$ cat src/rtl/stage6wb_pkg.sv
// Instruction-set header for the write-back stage: field positions, opcodes, classification.
// Pure declarations, no logic or latency of its own.
// Not applicable to flow control; consumed by the stage and its register file.
package stage6wb_pkg;

   localparam int DATA_W  = 24;
   localparam int REG_AW  = 4;
   localparam int FLAG_W  = 4;

   // Opcode lives in the top nibble of the instruction word; rd is in [15:12].
   localparam int OPC_MSB = 23;
   localparam int OPC_LSB = 20;

   localparam logic [3:0] OPC_NOP  = 4'h0;
   localparam logic [3:0] OPC_ADD  = 4'h1;
   localparam logic [3:0] OPC_ADDI = 4'h2;
   localparam logic [3:0] OPC_SUB  = 4'h3;
   localparam logic [3:0] OPC_CMP  = 4'h4;
   localparam logic [3:0] OPC_MOV  = 4'h5;
   localparam logic [3:0] OPC_ST   = 4'h6;
   localparam logic [3:0] OPC_HLT  = 4'hF;

   localparam logic [DATA_W-1:0] NOP_WORD = 24'h000000;

   typedef enum logic {
      ST_RUN    = 1'b0,
      ST_HALTED = 1'b1
   } state_t;

   function automatic logic [3:0] opcode_of(input logic [DATA_W-1:0] instr);
      return instr[OPC_MSB:OPC_LSB];
   endfunction

   // ALU results and moves land in rd; compares, stores, NOP and HLT do not.
   function automatic logic writes_rd(input logic [DATA_W-1:0] instr);
      logic r;
      r = 1'b0;
      if (instr != NOP_WORD) begin
         case (opcode_of(instr))
            OPC_ADD, OPC_ADDI, OPC_SUB, OPC_MOV: r = 1'b1;
            default:                             r = 1'b0;
         endcase
      end
      return r;
   endfunction

   // Arithmetic and compare update flags; moves, stores, NOP and HLT leave them alone.
   function automatic logic sets_flags(input logic [DATA_W-1:0] instr);
      logic r;
      r = 1'b0;
      if (instr != NOP_WORD) begin
         case (opcode_of(instr))
            OPC_ADD, OPC_ADDI, OPC_SUB, OPC_CMP: r = 1'b1;
            default:                             r = 1'b0;
         endcase
      end
      return r;
   endfunction

endpackage

$ cat src/rtl/stage6wb_regfile_2r1w.sv
// Architectural register array: two combinational read ports, one synchronous write port.
// Read latency 0 (no bypass here), write visible one cycle after the edge.
// No backpressure; the write is taken whenever we is high.
module regfile_2r1w
   import stage6wb_pkg::*;
#(
   parameter int REG_COUNT = 16,
   parameter int R0_ZERO   = 0
) (
   input  logic              clk,
   input  logic              rst,
   input  logic              we,
   input  logic [REG_AW-1:0] waddr,
   input  logic [DATA_W-1:0] wdata,
   input  logic [REG_AW-1:0] raddr_a,
   input  logic [REG_AW-1:0] raddr_b,
   output logic [DATA_W-1:0] rdata_a,
   output logic [DATA_W-1:0] rdata_b
);

   logic [DATA_W-1:0] regs_q [REG_COUNT];
   logic [DATA_W-1:0] regs_d [REG_COUNT];

   // Next-state of the array: one entry updated, R0 writes dropped when hardwired.
   always_comb begin
      regs_d = regs_q;
      if (we && (int'(waddr) < REG_COUNT) && !((R0_ZERO != 0) && (waddr == '0))) begin
         regs_d[waddr] = wdata;
      end
   end

   // Array state with synchronous clear.
   always_ff @(posedge clk) begin
      if (!rst) begin
         for (int i = 0; i < REG_COUNT; i++) regs_q[i] <= '0;
      end else begin
         regs_q <= regs_d;
      end
   end

   // Combinational reads; out-of-range and hardwired-R0 addresses return 0.
   always_comb begin
      rdata_a = '0;
      rdata_b = '0;
      if ((int'(raddr_a) < REG_COUNT) && !((R0_ZERO != 0) && (raddr_a == '0))) rdata_a = regs_q[raddr_a];
      if ((int'(raddr_b) < REG_COUNT) && !((R0_ZERO != 0) && (raddr_b == '0))) rdata_b = regs_q[raddr_b];
   end

endmodule

$ cat src/rtl/stage6wb.sv
// Write-back stage: retires instructions into regfile, flags, retire counter and last PC.
// Updates land one cycle after the retiring edge; reads see same-cycle writes via bypass.
// No backpressure; enable_in is taken every cycle in RUN and ignored once HALTED.
module stage6wb
   import stage6wb_pkg::*;
#(
   parameter int REG_COUNT = 16,
   parameter int R0_ZERO   = 0
) (
   input  logic        clk,
   input  logic        rst,
   input  logic        enable_in,
   input  logic [23:0] pc_in,
   input  logic [23:0] instr_in,
   input  logic [23:0] result_in,
   input  logic [3:0]  flags_in,
   input  logic [3:0]  reg_waddr_in,
   input  logic [3:0]  raddr_a,
   input  logic [3:0]  raddr_b,
   output logic [23:0] rdata_a,
   output logic [23:0] rdata_b,
   output logic [3:0]  flags_out,
   output logic [23:0] retired_out,
   output logic [23:0] last_pc_out,
   output logic        halted_out
);

   state_t            state_q,   state_d;
   logic [FLAG_W-1:0] flags_q,   flags_d;
   logic [DATA_W-1:0] retired_q, retired_d;
   logic [DATA_W-1:0] last_pc_q, last_pc_d;

   logic              retire;
   logic              wr_en;
   logic [DATA_W-1:0] rf_rdata_a;
   logic [DATA_W-1:0] rf_rdata_b;

   // Reset in the same cycle discards the instruction, so it also gates the bypass.
   assign retire = rst && enable_in && (state_q == ST_RUN);
   assign wr_en  = retire && writes_rd(instr_in);

   regfile_2r1w #(
      .REG_COUNT (REG_COUNT),
      .R0_ZERO   (R0_ZERO)
   ) u_regfile (
      .clk     (clk),
      .rst     (rst),
      .we      (wr_en),
      .waddr   (reg_waddr_in),
      .wdata   (result_in),
      .raddr_a (raddr_a),
      .raddr_b (raddr_b),
      .rdata_a (rf_rdata_a),
      .rdata_b (rf_rdata_b)
   );

   // Next state for FSM, flags, retire counter and last PC.
   always_comb begin
      state_d   = state_q;
      flags_d   = flags_q;
      retired_d = retired_q;
      last_pc_d = last_pc_q;
      if (retire) begin
         retired_d = retired_q + 24'd1;
         last_pc_d = pc_in;
         if (sets_flags(instr_in))           flags_d = flags_in;
         if (opcode_of(instr_in) == OPC_HLT) state_d = ST_HALTED;
      end
   end

   // Stage state with synchronous active-low clear.
   always_ff @(posedge clk) begin
      if (!rst) begin
         state_q   <= ST_RUN;
         flags_q   <= '0;
         retired_q <= '0;
         last_pc_q <= '0;
      end else begin
         state_q   <= state_d;
         flags_q   <= flags_d;
         retired_q <= retired_d;
         last_pc_q <= last_pc_d;
      end
   end

   // Write-through bypass; a hardwired R0 stays 0 even when bypassed.
   always_comb begin
      rdata_a = rf_rdata_a;
      rdata_b = rf_rdata_b;
      if (wr_en && (raddr_a == reg_waddr_in)) rdata_a = result_in;
      if (wr_en && (raddr_b == reg_waddr_in)) rdata_b = result_in;
      if ((R0_ZERO != 0) && (raddr_a == '0))  rdata_a = '0;
      if ((R0_ZERO != 0) && (raddr_b == '0))  rdata_b = '0;
   end

   assign flags_out   = flags_q;
   assign retired_out = retired_q;
   assign last_pc_out = last_pc_q;
   assign halted_out  = (state_q == ST_HALTED);

endmodule

$ cat config.mk
export PLATFORM = asap7
export DESIGN_NAME = stage6wb
export DESIGN_NICKNAME = d
export VERILOG_FILES = /design/src/rtl/stage6wb_pkg.sv /design/src/rtl/stage6wb_regfile_2r1w.sv /design/src/rtl/stage6wb.sv
export SDC_FILE = /design/constraint.sdc
export NUM_CORES = 1
export LEC_CHECK = 0
export BUFFER_PORTS_ARGS = -buffer_cell BUFx4_ASAP7_75t_R
export CAP_MARGIN = 20
export CORE_ASPECT_RATIO = 0.75
export CORE_MARGIN = 1.2
export CORE_UTILIZATION = 45
export CORNER = WC
export CTS_CLUSTER_DIAMETER = 8
export DETAILED_ROUTE_END_ITERATION = 8
export GPL_TIMING_DRIVEN = 0
export PLACE_DENSITY = 0.67
export SYNTH_ARGS = -nofsm -noshare
export SYNTH_HDL_FRONTEND = slang
export SYNTH_SLANG_ARGS = --single-unit
$ cat constraint.sdc
# times in ps, capacitances in fF
create_clock -name clk -period 510 [get_ports clk]
set_clock_uncertainty 5 [all_clocks]
set_input_delay 51 -clock clk [delete_from_list [all_inputs] [get_ports clk]]
set_output_delay 51 -clock clk [all_outputs]
set_load 2 [all_outputs]
# --- Yosys cells after proc, flatten, opt, wreduce, memory -nomap -nowiden ---
# Index checks and enable logic that the tools add are counted.
word_totals:
  register_bits: 437
  inputBits: 91
  word_cells: 64
op_classes:
  addsub: 1
  n_lt_le_gt_ge: 4
  n_eq_ne: 8
  muxes: 16
  bitwise_logic: 4
  reduce_logical: 11
ops:
  columns: ["op", "n"]
  rows:
  - ["384-bit bitwise mux", 1]
  - ["24-bit binary-select mux with 4-bit select", 2]
  - ["24-bit 2-to-1 mux", 7]
  - ["24-bit demux with 4-bit select", 1]
  - ["24-bit by 1-bit adder with 24-bit output (second input constant)", 1]
  - ["24-bit nonzero test", 1]
  - ["5-bit greater-or-equal comparator (second input constant)", 3]
  - ["4-bit inverter with 5-bit output", 3]
  - ["4-bit by 2-bit == test with 1-bit output (second input constant)", 2]
  - ["4-bit by 3-bit == test with 1-bit output (second input constant)", 2]
  - ["4-bit == test", 2]
  - ["4-bit OR reduction", 2]
  - ["1-bit logical AND", 6]
  - ["5-bit by 1-bit < comparator with 1-bit output (second input constant)", 1]
  - ["1-bit 2-to-1 mux", 5]
  - ["4-bit by 1-bit == test with 1-bit output (second input constant)", 1]
  - ["4-bit == test (second input constant)", 1]
  - ["2-bit AND reduction", 2]
  - ["1-bit inverter", 1]

# --- Logic depth before layout (Yosys ltp) ---
# Gate-level depths: netlist of the first run.
depth:
  ltp_word: 7
  depth_mapped: 8
  mapped_depth_nobuf: 5

# --- By module ---
# From an unflattened synthesis of the first run, not the netlist that was laid out.
unflattened:
  cells_unflattened: 3411
  area_unflattened_um2: 405.076
by_module_without_submodules:
  columns: ["module", "n_inst", "cells_per_inst", "area_per_inst_um2"]
  rows:
  - ["regfile_2r1w", 1, 2967, 353.346]
  - ["stage6wb", 1, 444, 51.730]

# --- Least setup slack after synthesis of the first run ---
# No wires, ideal clock.
synth_path:
  path_kind: "flip-flop to output port"
  from: "register state_q, in the netlist halted_out"
  to: "output rdata_b[11]"
  t_arrival_ps: 469.7
  path_slack_ps: -15.7
  stages_incl_launch_ff: 9
  path_buffers: 3
  path_cell_list: "DFFHQNx1 NAND3x2 OR4x1 BUFx6f OR5x1 BUFx3 BUFx4f OAI21x1 OA22x2"
synth_via:
  elab_chain_len: 5
synth_rtl:
  columns: ["element", "line_no", "source"]
  rows:
  - ["start: declaration", "stage6wb.sv:28", "state_t state_q, state_d;"]
  - ["start signal: assignment", "stage6wb.sv:79", "state_q <= state_d;"]
  - ["1-bit inverter", "stage6wb.sv:39", "assign retire = rst && enable_in && (state_q == ST_RUN);"]
  - ["1-bit logical AND", "stage6wb.sv:39", null]
  - ["1-bit logical AND", "stage6wb.sv:40", "assign wr_en = retire && writes_rd(instr_in);"]
  - ["1-bit logical AND", "stage6wb.sv:91", "if (wr_en && (raddr_b == reg_waddr_in)) rdata_b = result_in;"]
  - ["24-bit 2-to-1 mux", "stage6wb.sv:91", null]
  - ["end: declaration", "stage6wb.sv:21", "output logic [23:0] rdata_b,"]
# No other way between the ends.

# --- Worst setup path after layout of the first run ---
layout_path:
  from: "register state_q, in the netlist halted_out"
  to: "output rdata_a[22]"
layout_via:
  elab_chain_len: 5
layout_rtl:
  columns: ["element", "line_no", "source"]
  rows:
  - ["1-bit inverter", "stage6wb.sv:39", null]
  - ["1-bit logical AND", "stage6wb.sv:39", null]
  - ["1-bit logical AND", "stage6wb.sv:40", null]
  - ["1-bit logical AND", "stage6wb.sv:90", "if (wr_en && (raddr_a == reg_waddr_in)) rdata_a = result_in;"]
  - ["24-bit 2-to-1 mux", "stage6wb.sv:90", null]
  - ["end: declaration", "stage6wb.sv:20", "output logic [23:0] rdata_a,"]
# No other way between the ends.

==> metrics.md, run 1 <==
| Metric | Value |
|---|---|
| Pwr Density | 4157 nW/um2 |
| H-tree Lvls | 2 |
| Final setup viols | 345 |
| Min-delay worst type | input port to flop |
| Worst-skew pair later-pin latency | 137 ps |
| Final hold vios | 0 |
| IO Port Bufs | 164 |
| CP cell instances | NAND3x2 > OR4x1 > BUFx6f > OR5x1 > BUFx12 > BUFx6f > OA22x2 > BUFx4 |
| Area delta synth->final | 14.38% |
| # diodes | 0 |
| Final WL | 14.22 mm |
| Router iterations before antenna repair | 4 |
| HPWL after DPL | 10.49 mm |
| Drt wl/cell | 3.697 um |
| Max Fanout on Critical Path | 8 |
| Rel. slew slack | 46.14% |
| FILL cells | 4630 |
| FF-to-FF path depth | 11 |
| Slowest cell on crit path | DFFHQNx1 |
| Placed inst area | 422.9 um2 |
| Share of cells above drive strength 1 | 54.06% |
| Mapped cell area | 399.1 um2 |
| Clk sinks | 437 |
| GRT M3 Usage | 26.15% |
| Status | complete, but fails checks |
| Worst setup margin | -173.0 ps |
| Final std cells w/o fill | 3847 |
| CTS tree | built |
| Maximum VDD drop | 2.164 mV |
| Hold slack | 6.851 ps |
| Critical Path RT | 454 ps |
| Synth Register Bits | 437 |
| Nets | 3678 |
| Number of global-route vias before repair | 27.83k |
| Startpoint types | flop |
| Final routed DRC violation total | 0 |
| # IOs | 192 |
| Setup TNS | -13515 ps |
| Leak Pwr | 7050 nW |
| Via/cell ratio | 8.903 |
| Clock root buffer | BUFx8 |
| Post-DRT Antenna Nets | 0 |
| Tot Pwr | 1.898 mW |
| Seq/Total Area, Yosys | 31.93% |
| Mapped Cells | 3352 |
| Failing checks | setup timing |
| Initial core utilization | 45.79% |
| Synth Net Count | 3443 |
| M4 usage | 8.232% |
| CP endpoint kind | primary output |
| Routed vias | 34.25k |
| GR peak layer | M2 |
| Core area | 871.7 um2 |
| Clock Tree Buf Depth | 3 |
| Synth cell types | 28 |
| Number of cell rows | 94 |
| Max-cap violations | 0 |
| Dpl ws | -110.3 ps |
| Largest net degree at the start of global routing | 23 |
| RSZ-0062 raised after global routing | yes |
| Design area | 456.5 um2 |
| DRT iter0 DRCs | 1034 |
| Worst setup path category | flop to primary output |
| Final Util | 52.38% |
| First-pass GRT wire length | 18.77 mm |
| Max incr delay on CP | 95 ps |
| Hold path cells | 3 |
| Actual slew at the worst max-slew pin | 172.4 ps |
| Final Slew Violations | 0 |
| Max Clk Rate | 1464 MHz |
| Placed Cells | 3752 |
| Die Height | 28.19 um |
| YS warnings | 1 |
| Die area | 1037 um2 |
| Crit path DAT | 627 ps |
| Chip width | 36.79 um |
| Routability Congestion | 0.6904 |
| Period utilization | 133.9% |
| M2 usage | 38.75% |
| Mean Syn Cell Area | 0.1191 um2 |
| Most frequent CP cell | BUFx6f |
| Cts bufs inserted | 34 |
| GRT overflow | 0 |
| Clk slew on worst S/H paths | 26 ps |
| Shortest period the worst path allows | 683.0 ps |
| Total GRT Usage | 15.38% |
registers in the layout, indices dropped and copies added, names as in the netlist:
| name | cells |
|---|---|
| u_regfile.regs_q | 384 |
| halted_out | 1 |
| flags_out | 4 |
| last_pc_out | 24 |
| retired_out | 24 |
worst paths after layout:
path / to / slack [ps] / startpoint
max: rdata_a[22] / -173 / halted_out
min reg2reg: retired_out[1] / 102 / retired_out[1]
min: u_regfile.regs_q[254] / 7 / result_in[14]
max reg2reg: u_regfile.regs_q[119] / -54 / halted_out
logic make-up (layout without fill, tap and decap cells):
kind of cell	Yosys count	in the layout	share of synthesized area [%]
AO/OA/AOI/OAI	1085	1085	30.46
XOR/XNOR	22	22	0.8840
buffers and inverters	852	1111	15.58
flip-flops	437	437	31.93
AND/OR/NAND/NOR	956	956	21.15
synth_stat cells:
cell type | n | area (um2)
OAI21x1 | 52 | 6.065
XOR2x2 | 9 | 1.443
NOR2x1 | 7 | 0.6124
NAND2x1 | 673 | 58.87
AO21x1 | 257 | 22.48
BUFx2 | 518 | 37.76
BUFx4f | 17 | 1.983
NAND3x2 | 1 | 0.2916
AO22x1 | 47 | 6.167
OA21x2 | 122 | 12.45
OR2x2 | 7 | 0.6124
AO32x1 | 4 | 0.4666
OR5x1 | 9 | 1.050
XNOR2x2 | 13 | 2.085
DFFHQNx1 | 437 | 127.4
BUFx6f | 10 | 1.458
OR3x1 | 15 | 1.312
AND4x1 | 1 | 0.1021
AND3x1 | 9 | 0.7873
OA211x2 | 482 | 56.22
OR4x1 | 21 | 2.143
INVx1 | 134 | 5.861
AO33x2 | 26 | 3.791
AO221x1 | 47 | 6.853
OA22x2 | 47 | 6.853
BUFx3 | 173 | 15.13
AND2x2 | 213 | 18.63
OA31x2 | 1 | 0.2187
where the power goes:
group          internal (mW)  switching (mW)
combinational          0.158           0.176
sequential             0.811         0.00649
clock                  0.388           0.351
repair_timing:
action	in CTS	in global routing
endpoints found under the hold margin	29	53
setup buffers	20	50
pin swaps	28	102
endpoints found under the setup margin	402	415
hold buffers	30	22
gates resized for setup	163	249
gates cloned	10	21
critical path, delay by kind of cell, from the launching register on:
| kind | cells | cell delay [ps] |
|---|---|---|
| flops | 1 | 95 |
| buf+inv | 4 | 177 |
| compound gates | 1 | 42 |
| simple gates | 3 | 171 |
per-layer routing:
metal / wire, um / up-vias / share of wire [%]
M3: 5702 / 3562 / 40
M2: 5224 / 18590 / 37
M5: 395 / 36 / 2.8
M6: 31 / 2 / 0.22
M7: 0 / - / 0
M4: 2867 / 428 / 20
M1: - / 11630 / -
placed cells by master (no fill, tap or decap), types with 43 or more instances in the layout:
cell      netlist  routed
NAND2x2         0      49
BUFx3         173     101
OA211x2       482     482
NAND2x1       673     624
OAI21x1        52      52
BUFx2         518     530
AND2x2        213     213
AO21x1        257     257
DFFHQNx1      437     437
AO22x1         47      47
AO221x1        47      47
BUFx4           0     128
INVx1         134     133
BUFx6f         10     101
BUFx12f         0      43
OA22x2         47      47
OA21x2        122     122
cell type report:
type	count	area, um2	share of cell area (%)
buffer	600	52.46	11.49
clock buffer	41	11.28	2.472
clock inverter	19	4.228	0.9262
inverter	134	5.890	1.290
multi-input combinational	2063	212.4	46.53
sequential	437	127.4	27.91
tap	236	6.882	1.507
timing repair buffer	317	35.93	7.869
Power figures use the tool's default switching activity.
==> run 2: changes to the inputs <==
Settings changed: PLACE_DENSITY 0.67 to 0.75.
==> metrics.md, run 2 (synthesized netlist as in run 1, its figures left out) <==
| Metric | Value |
|---|---|
| Die Height | 28.19 um (unchanged) |
| Max-cap violations | 0 (unchanged) |
| M3 WL | 5.597 mm (-1.8%) |
| Maximum VDD drop | 2.436 mV (+13%) |
| Tot Pwr | 1.880 mW (-0.96%) |
| Placed Cells | 3752 (unchanged) |
| Slowest cell on crit path | DFFHQNx1 |
| Max Fanout on Critical Path | 5 (-3) |
| Number of global-route vias before repair | 28.19k (+1.3%) |
| GRT overflow | 0 (unchanged) |
| Max FFs per register | 384 (unchanged) |
| Nets | 3752 (+2.0%) |
| CP endpoint kind | primary output |
| Hold_sp | flags_in[0] |
| Hold Path End | flags_out[0] |
| # diodes | 0 (unchanged) |
| HPWL after DPL | 10.20 mm (-2.8%) |
| Dpl ws | -112.2 ps (-1.938 ps) |
| Core area | 871.7 um2 (unchanged) |
| Critical Path RT | 454 ps (about the same) |
| Startpoint types | flop |
| Shortest period the worst path allows | 718.5 ps (+35.51 ps) |
| Hold path cells | 4 (+1) |
| Placed inst area | 422.9 um2 (unchanged) |
| Design area | 462.3 um2 (+1.3%) |
| Via/cell ratio | 8.791 (-1.3%) |
| Reg2reg start | halted_out |
| Period utilization | 140.9% (+7.0 points) |
| Worst setup margin | -208.5 ps (-35.51 ps) |
| Final WL | 13.81 mm (-2.9%) |
| M4 Wirelength | 3.088 mm (+7.7%) |
| Worst-skew pair later-pin latency | 158 ps (+21 ps) |
| Final hold vios | 0 (unchanged) |
| Most frequent cells in the layout | NAND2x1 (635), BUFx2 (574), OA211x2 (482) |
| Clock Tree Buf Depth | 3 (unchanged) |
| Routability Congestion | 0.6888 (-0.23%) |
| Chip width | 36.79 um (unchanged) |
| Worst setup path category | flop to primary output |
| # IOs | 192 (unchanged) |
| Largest net degree at the start of global routing | 25 (+8.7%) |
| Final Slew Violations | 0 (unchanged) |
| Most frequent CP cell | BUFx6f |
| Area delta synth->final | 15.83% |
| Wire length on M2 | 4.597 mm (-12%) |
| Max incr delay on CP | 102 ps (+7 ps) |
| Pwr Density | 4066 nW/um2 (-2.2%) |
| Clk slew on worst S/H paths | 26 ps (about the same) |
| RSZ-0062 raised after global routing | yes |
| Router iterations before antenna repair | 5 (+1) |
| Initial core utilization | 45.79% (unchanged) |
| Leading cell type in the layout, fill and taps excluded | NAND2x1 |
| DRT iter0 DRCs | 961 (-7.1%) |
| CP cell instances | NAND3x2 > OR4x1 > BUFx6f > OR5x1 > BUFx6f > BUFx12f > OAI21x1 > OA22x2 > BUFx6f |
| Total GRT Usage | 14.83% (-0.56 points) |
| Min-delay worst type | input port to flop |
| Final std cells w/o fill | 3921 (+1.9%) |
| Final Util | 53.04% (+0.67 points) |
| CTS tree | built |
| Final setup viols | 349 (+1.2%) |
| Drt wl/cell | 3.522 um (-4.7%) |
| Setup TNS | -17938 ps (-4423 ps) |
| Max Clk Rate | 1392 MHz (-4.9%) |
| Die area | 1037 um2 (unchanged) |
| Leak Pwr | 7197 nW (+2.1%) |
| Post-DRT Antenna Nets | 0 (unchanged) |
| Failing checks | setup timing |
| Most flop-heavy register | u_regfile.regs_q |
| IO Port Bufs | 164 (unchanged) |
| CP delay by family, top | simple AND/OR/NAND/NOR gates |
| Reg2reg end | u_regfile.regs_q[119] |
| Clock root buffer | BUFx8 |
| Final routed DRC violation total | 0 (unchanged) |
| Worst R2R Setup Slack | -68 ps (-14 ps) |
| Cts bufs inserted | 30 (-12%) |
| Hold slack | 6.510 ps (-0.3418 ps) |
| H-tree Lvls | 1 (-1) |
| Share of cells above drive strength 1 | 54.71% (+0.65 points) |
| Status | complete, but fails checks |
| Rel. slew slack | 46.20% (+0.067 points) |
| Routed vias | 34.47k (+0.65%) |
| Crit path DAT | 663 ps (+36 ps) |
| Clk sinks | 437 (unchanged) |
| Actual slew at the worst max-slew pin | 172.1 ps (-0.2148 ps) |
| First-pass GRT wire length | 18.32 mm (-2.4%) |
| Number of cell rows | 94 (unchanged) |
| CP bufs+invs | 4 (unchanged) |
| FF-to-FF path depth | 11 (unchanged) |
-- run 2: cell count changes in the layout (fill, tap and decap cells not counted), moves of 7 or more --
cell and delta:
BUFx2 +44, BUFx3 +34, BUFx4 -9, BUFx4f +7, NAND2x1 +11, NAND2x2 -11
-- run 2: where the power goes --
part           total, mW  leakage (nW)  internal (mW)  switching [mW]
Combinational      0.344          5820          0.163           0.175
Clock              0.719           273          0.369           0.350
Sequential         0.817          1100          0.809         0.00664
-- run 2: worst register-to-register path, stage by stage (launching register included) --
cell      delay, ps
DFFHQNx1        102
NAND3x2          23
OR4x1            67
BUFx6f           36
BUFx2            30
BUFx6f           28
OR4x2            92
BUFx6f           52
BUFx3            36
NAND2x1          14
OA211x2          42
BUFx2            26
-- run 2: worst max path at each step --
| stage | endpoint | cells past startpoint | from | slack (ps) |
|---|---|---|---|---|
| 2_1_floorplan | rdata_a[10] | 8 | halted_out | -1 |
| 4_1_cts | rdata_b[15] | 8 | halted_out | -206 |
| 3_3_place_gp | rdata_b[15] | 8 | halted_out | -115 |
| 5_1_grt | rdata_b[11] | 9 | halted_out | -215 |
| 3_5_place_dp | rdata_b[15] | 8 | halted_out | -112 |
| 6_report | rdata_b[11] | 9 | halted_out | -209 |
-- run 2: repair_timing --
action | CTS | global route
gates resized for setup | 205 | 212
hold buffers | 74 | 21
setup buffers | 28 | 39
cloned | 5 | 18
hold endpoints to repair | 216 | 26
endpoints found under the setup margin | 410 | 408
pin swaps | 24 | 99
-- run 2: metal layers --
metal	share of wire [%]	vias up	global-route usage (%)
M4	22	552	9.034
M3	41	3794	25.76
M6	0.64	0	0.1473
M2	33	18270	35.83
M1	-	11780	-
M7	0	-	0
M5	3.1	70	2.587
-- run 2: cell type report --
cell class	instances	area (um2)
Buffer	648	56.96
Clock buffer	38	10.54
Clock inverter	18	4.870
Fill cell	4365	409.3
Inverter	134	5.890
Multi-Input combinational cell	2063	211.9
Sequential cell	437	127.4
Tap cell	236	6.882
Timing Repair Buffer	347	37.86
==> run 3: changes to the inputs <==
Settings changed: PLACE_DENSITY 0.75 to unset, PLACE_DENSITY_LB_ADDON set to 0.25.
==> metrics.md, run 3 (synthesized netlist as in run 1, its figures left out) <==
| Metric | Value |
|---|---|
| Final Slew Violations | 0 (unchanged) |
| Total GRT Usage | 15.27% (+0.44 points) |
| # IOs | 192 (unchanged) |
| Startpoint types | flop |
| Failing checks | setup timing |
| M4 Wirelength | 2.812 mm (-8.9%) |
| Routed vias | 34.18k (-0.85%) |
| CTS tree | built |
| First-pass GRT wire length | 18.74 mm (+2.3%) |
| Clock root buffer | BUFx8 |
| Number of global-route vias before repair | 28.11k (-0.30%) |
| RSZ-0062 raised after global routing | yes |
| Period utilization | 138.2% (-2.7 points) |
| Min-delay worst type | input port to flop |
| Post-DRT Antenna Nets | 0 (unchanged) |
| Router iterations before antenna repair | 5 (unchanged) |
| Final hold vios | 0 (unchanged) |
| Rel. slew slack | 43.64% (-2.6 points) |
| Most flop-heavy register | u_regfile.regs_q |
| Wire length on M2 | 5.096 mm (+11%) |
| Die Height | 28.19 um (unchanged) |
| H-tree Lvls | 1 (unchanged) |
| Clock Tree Buf Depth | 3 (unchanged) |
| Max incr delay on CP | 100 ps (-2 ps) |
| Chip width | 36.79 um (unchanged) |
| Final Util | 52.68% (-0.36 points) |
| Core area | 871.7 um2 (unchanged) |
| # diodes | 0 (unchanged) |
| Critical Path RT | 454 ps (about the same) |
| IO Port Bufs | 164 (unchanged) |
| Worst-skew pair later-pin latency | 157 ps (about the same) |
| HPWL after DPL | 10.50 mm (+2.9%) |
| CP delay by family, top | simple AND/OR/NAND/NOR gates |
| Via/cell ratio | 8.712 (-0.90%) |
| Clk slew on worst S/H paths | 24 ps (-2 ps) |
| CP endpoint kind | primary output |
| Leading cell type in the layout, fill and taps excluded | NAND2x1 |
| Routability Congestion | 0.6802 (-1.2%) |
| M3 WL | 5.662 mm (+1.2%) |
| Worst setup margin | -194.6 ps (+13.90 ps) |
| Leak Pwr | 7103 nW (-1.3%) |
| GRT overflow | 0 (unchanged) |
| Crit path DAT | 649 ps (-14 ps) |
| Die area | 1037 um2 (unchanged) |
| Max Fanout on Critical Path | 6 (+1) |
| Initial core utilization | 45.79% (unchanged) |
| Nets | 3754 (+0.053%) |
| CP cell instances | NAND3x2 > OR4x1 > BUFx6f > OR5x1 > BUFx12 > BUFx6f > OA22x2 > BUFx4f |
| Most frequent cells in the layout | NAND2x1 (637), BUFx2 (594), OA211x2 (482) |
| Drt wl/cell | 3.587 um (+1.9%) |
| Slowest cell on crit path | DFFHQNx1 |
| DRT iter0 DRCs | 967 (+0.62%) |
| Max Clk Rate | 1419 MHz (+2.0%) |
| Shortest period the worst path allows | 704.6 ps (-13.90 ps) |
| Area delta synth->final | 15.04% |
| Cts bufs inserted | 31 (+3.3%) |
| Pwr Density | 4078 nW/um2 (+0.30%) |
| Maximum VDD drop | 2.732 mV (+12%) |
| Final WL | 14.07 mm (+1.9%) |
| Number of cell rows | 94 (unchanged) |
| CP bufs+invs | 4 (unchanged) |
| Worst setup path category | flop to primary output |
| Most frequent CP cell | BUFx6f |
| Tot Pwr | 1.872 mW (-0.39%) |
| Largest net degree at the start of global routing | 22 (-12%) |
| Share of cells above drive strength 1 | 54.65% (-0.057 points) |
| Max FFs per register | 384 (unchanged) |
| Max-cap violations | 0 (unchanged) |
| Clk sinks | 437 (unchanged) |
| Status | complete, but fails checks |
| Final setup viols | 376 (+7.7%) |
| Final routed DRC violation total | 0 (unchanged) |
| Dpl ws | -115.8 ps (-3.582 ps) |
| FILL cells | 4657 (+6.7%) |
| Actual slew at the worst max-slew pin | 180.3 ps (+8.199 ps) |
[run 3: cell count changes in the layout (fill, tap and decap cells not counted), sizes merged]
cell	previous run	this run
CKINVDC	13	6
BUF	1033	1040
INV	139	141
[run 3: what timing repair did]
item | in CTS | in global routing
resized for setup | 175 | 183
pin swaps | 28 | 92
setup buffers | 27 | 50
setup endpoints to repair | 408 | 403
endpoints found under the hold margin | 220 | 17
gates cloned | 7 | 15
hold buffers | 84 | 16
[run 3: worst paths after layout]
| path | startpoint | endpoint | slack, ps | depth (start not counted) |
|---|---|---|---|---|
| worst max-delay path | halted_out | rdata_a[15] | -195 | 8 |
| worst min-delay path | instr_in[23] | halted_out | 16 | 5 |
| worst max register to register | halted_out | u_regfile.regs_q[214] | -94 | 12 |
| worst min register to register | retired_out[18] | retired_out[18] | 105 | 2 |
[run 3: power by group]
| part | switching [mW] | total (mW) | internal [mW] | leakage [nW] |
|---|---|---|---|---|
| Combinational | 0.176 | 0.345 | 0.163 | 5730 |
| Clock | 0.331 | 0.710 | 0.378 | 268 |
| Sequential | 0.00656 | 0.818 | 0.810 | 1100 |
[run 3: layer usage]
layer,global-route usage [%],part of all wire (%),vias to the layer above
M7,0,0.021,-
M6,0.2887,0.60,2
M5,2.621,2.9,36
M4,8.298,20,472
M3,26.10,40,3571
M2,38.30,36,18310
M1,-,-,11790
[run 3: metrics by stage]
step / instances / hold slack [ps] / setup TNS (ps) / cell area (um2)
after floorplan: 3352 / 81.99 / -19.16 / 399.3
after global placement: 3752 / 104.0 / -10264 / 422.9
after detailed placement: 3752 / 104.0 / -10792 / 422.9
after CTS: 3925 / 8.213 / -13479 / 451.7
after global routing: 3923 / 8.766 / -23297 / 459.2
final: 3923 / 16.37 / -22618 / 459.2
[run 3: cell type report]
cell class	count	area (um2)	area share [%]
clock inverters	13	2.770	0.6033
clock buffers	44	11.21	2.442
repair buffers	363	38.71	8.430
plain buffers	633	54.60	11.89
flip-flops and latches	437	127.4	27.75
well taps	236	6.882	1.499
multi-input cells	2063	211.7	46.10
inverters	134	5.890	1.283
[run 3: tightest hold or removal path, cell delays in order]
cell and delay (ps):
BUFx4 36, AND4x1 26, BUFx2 26, OA21x2 34, BUFx2 27
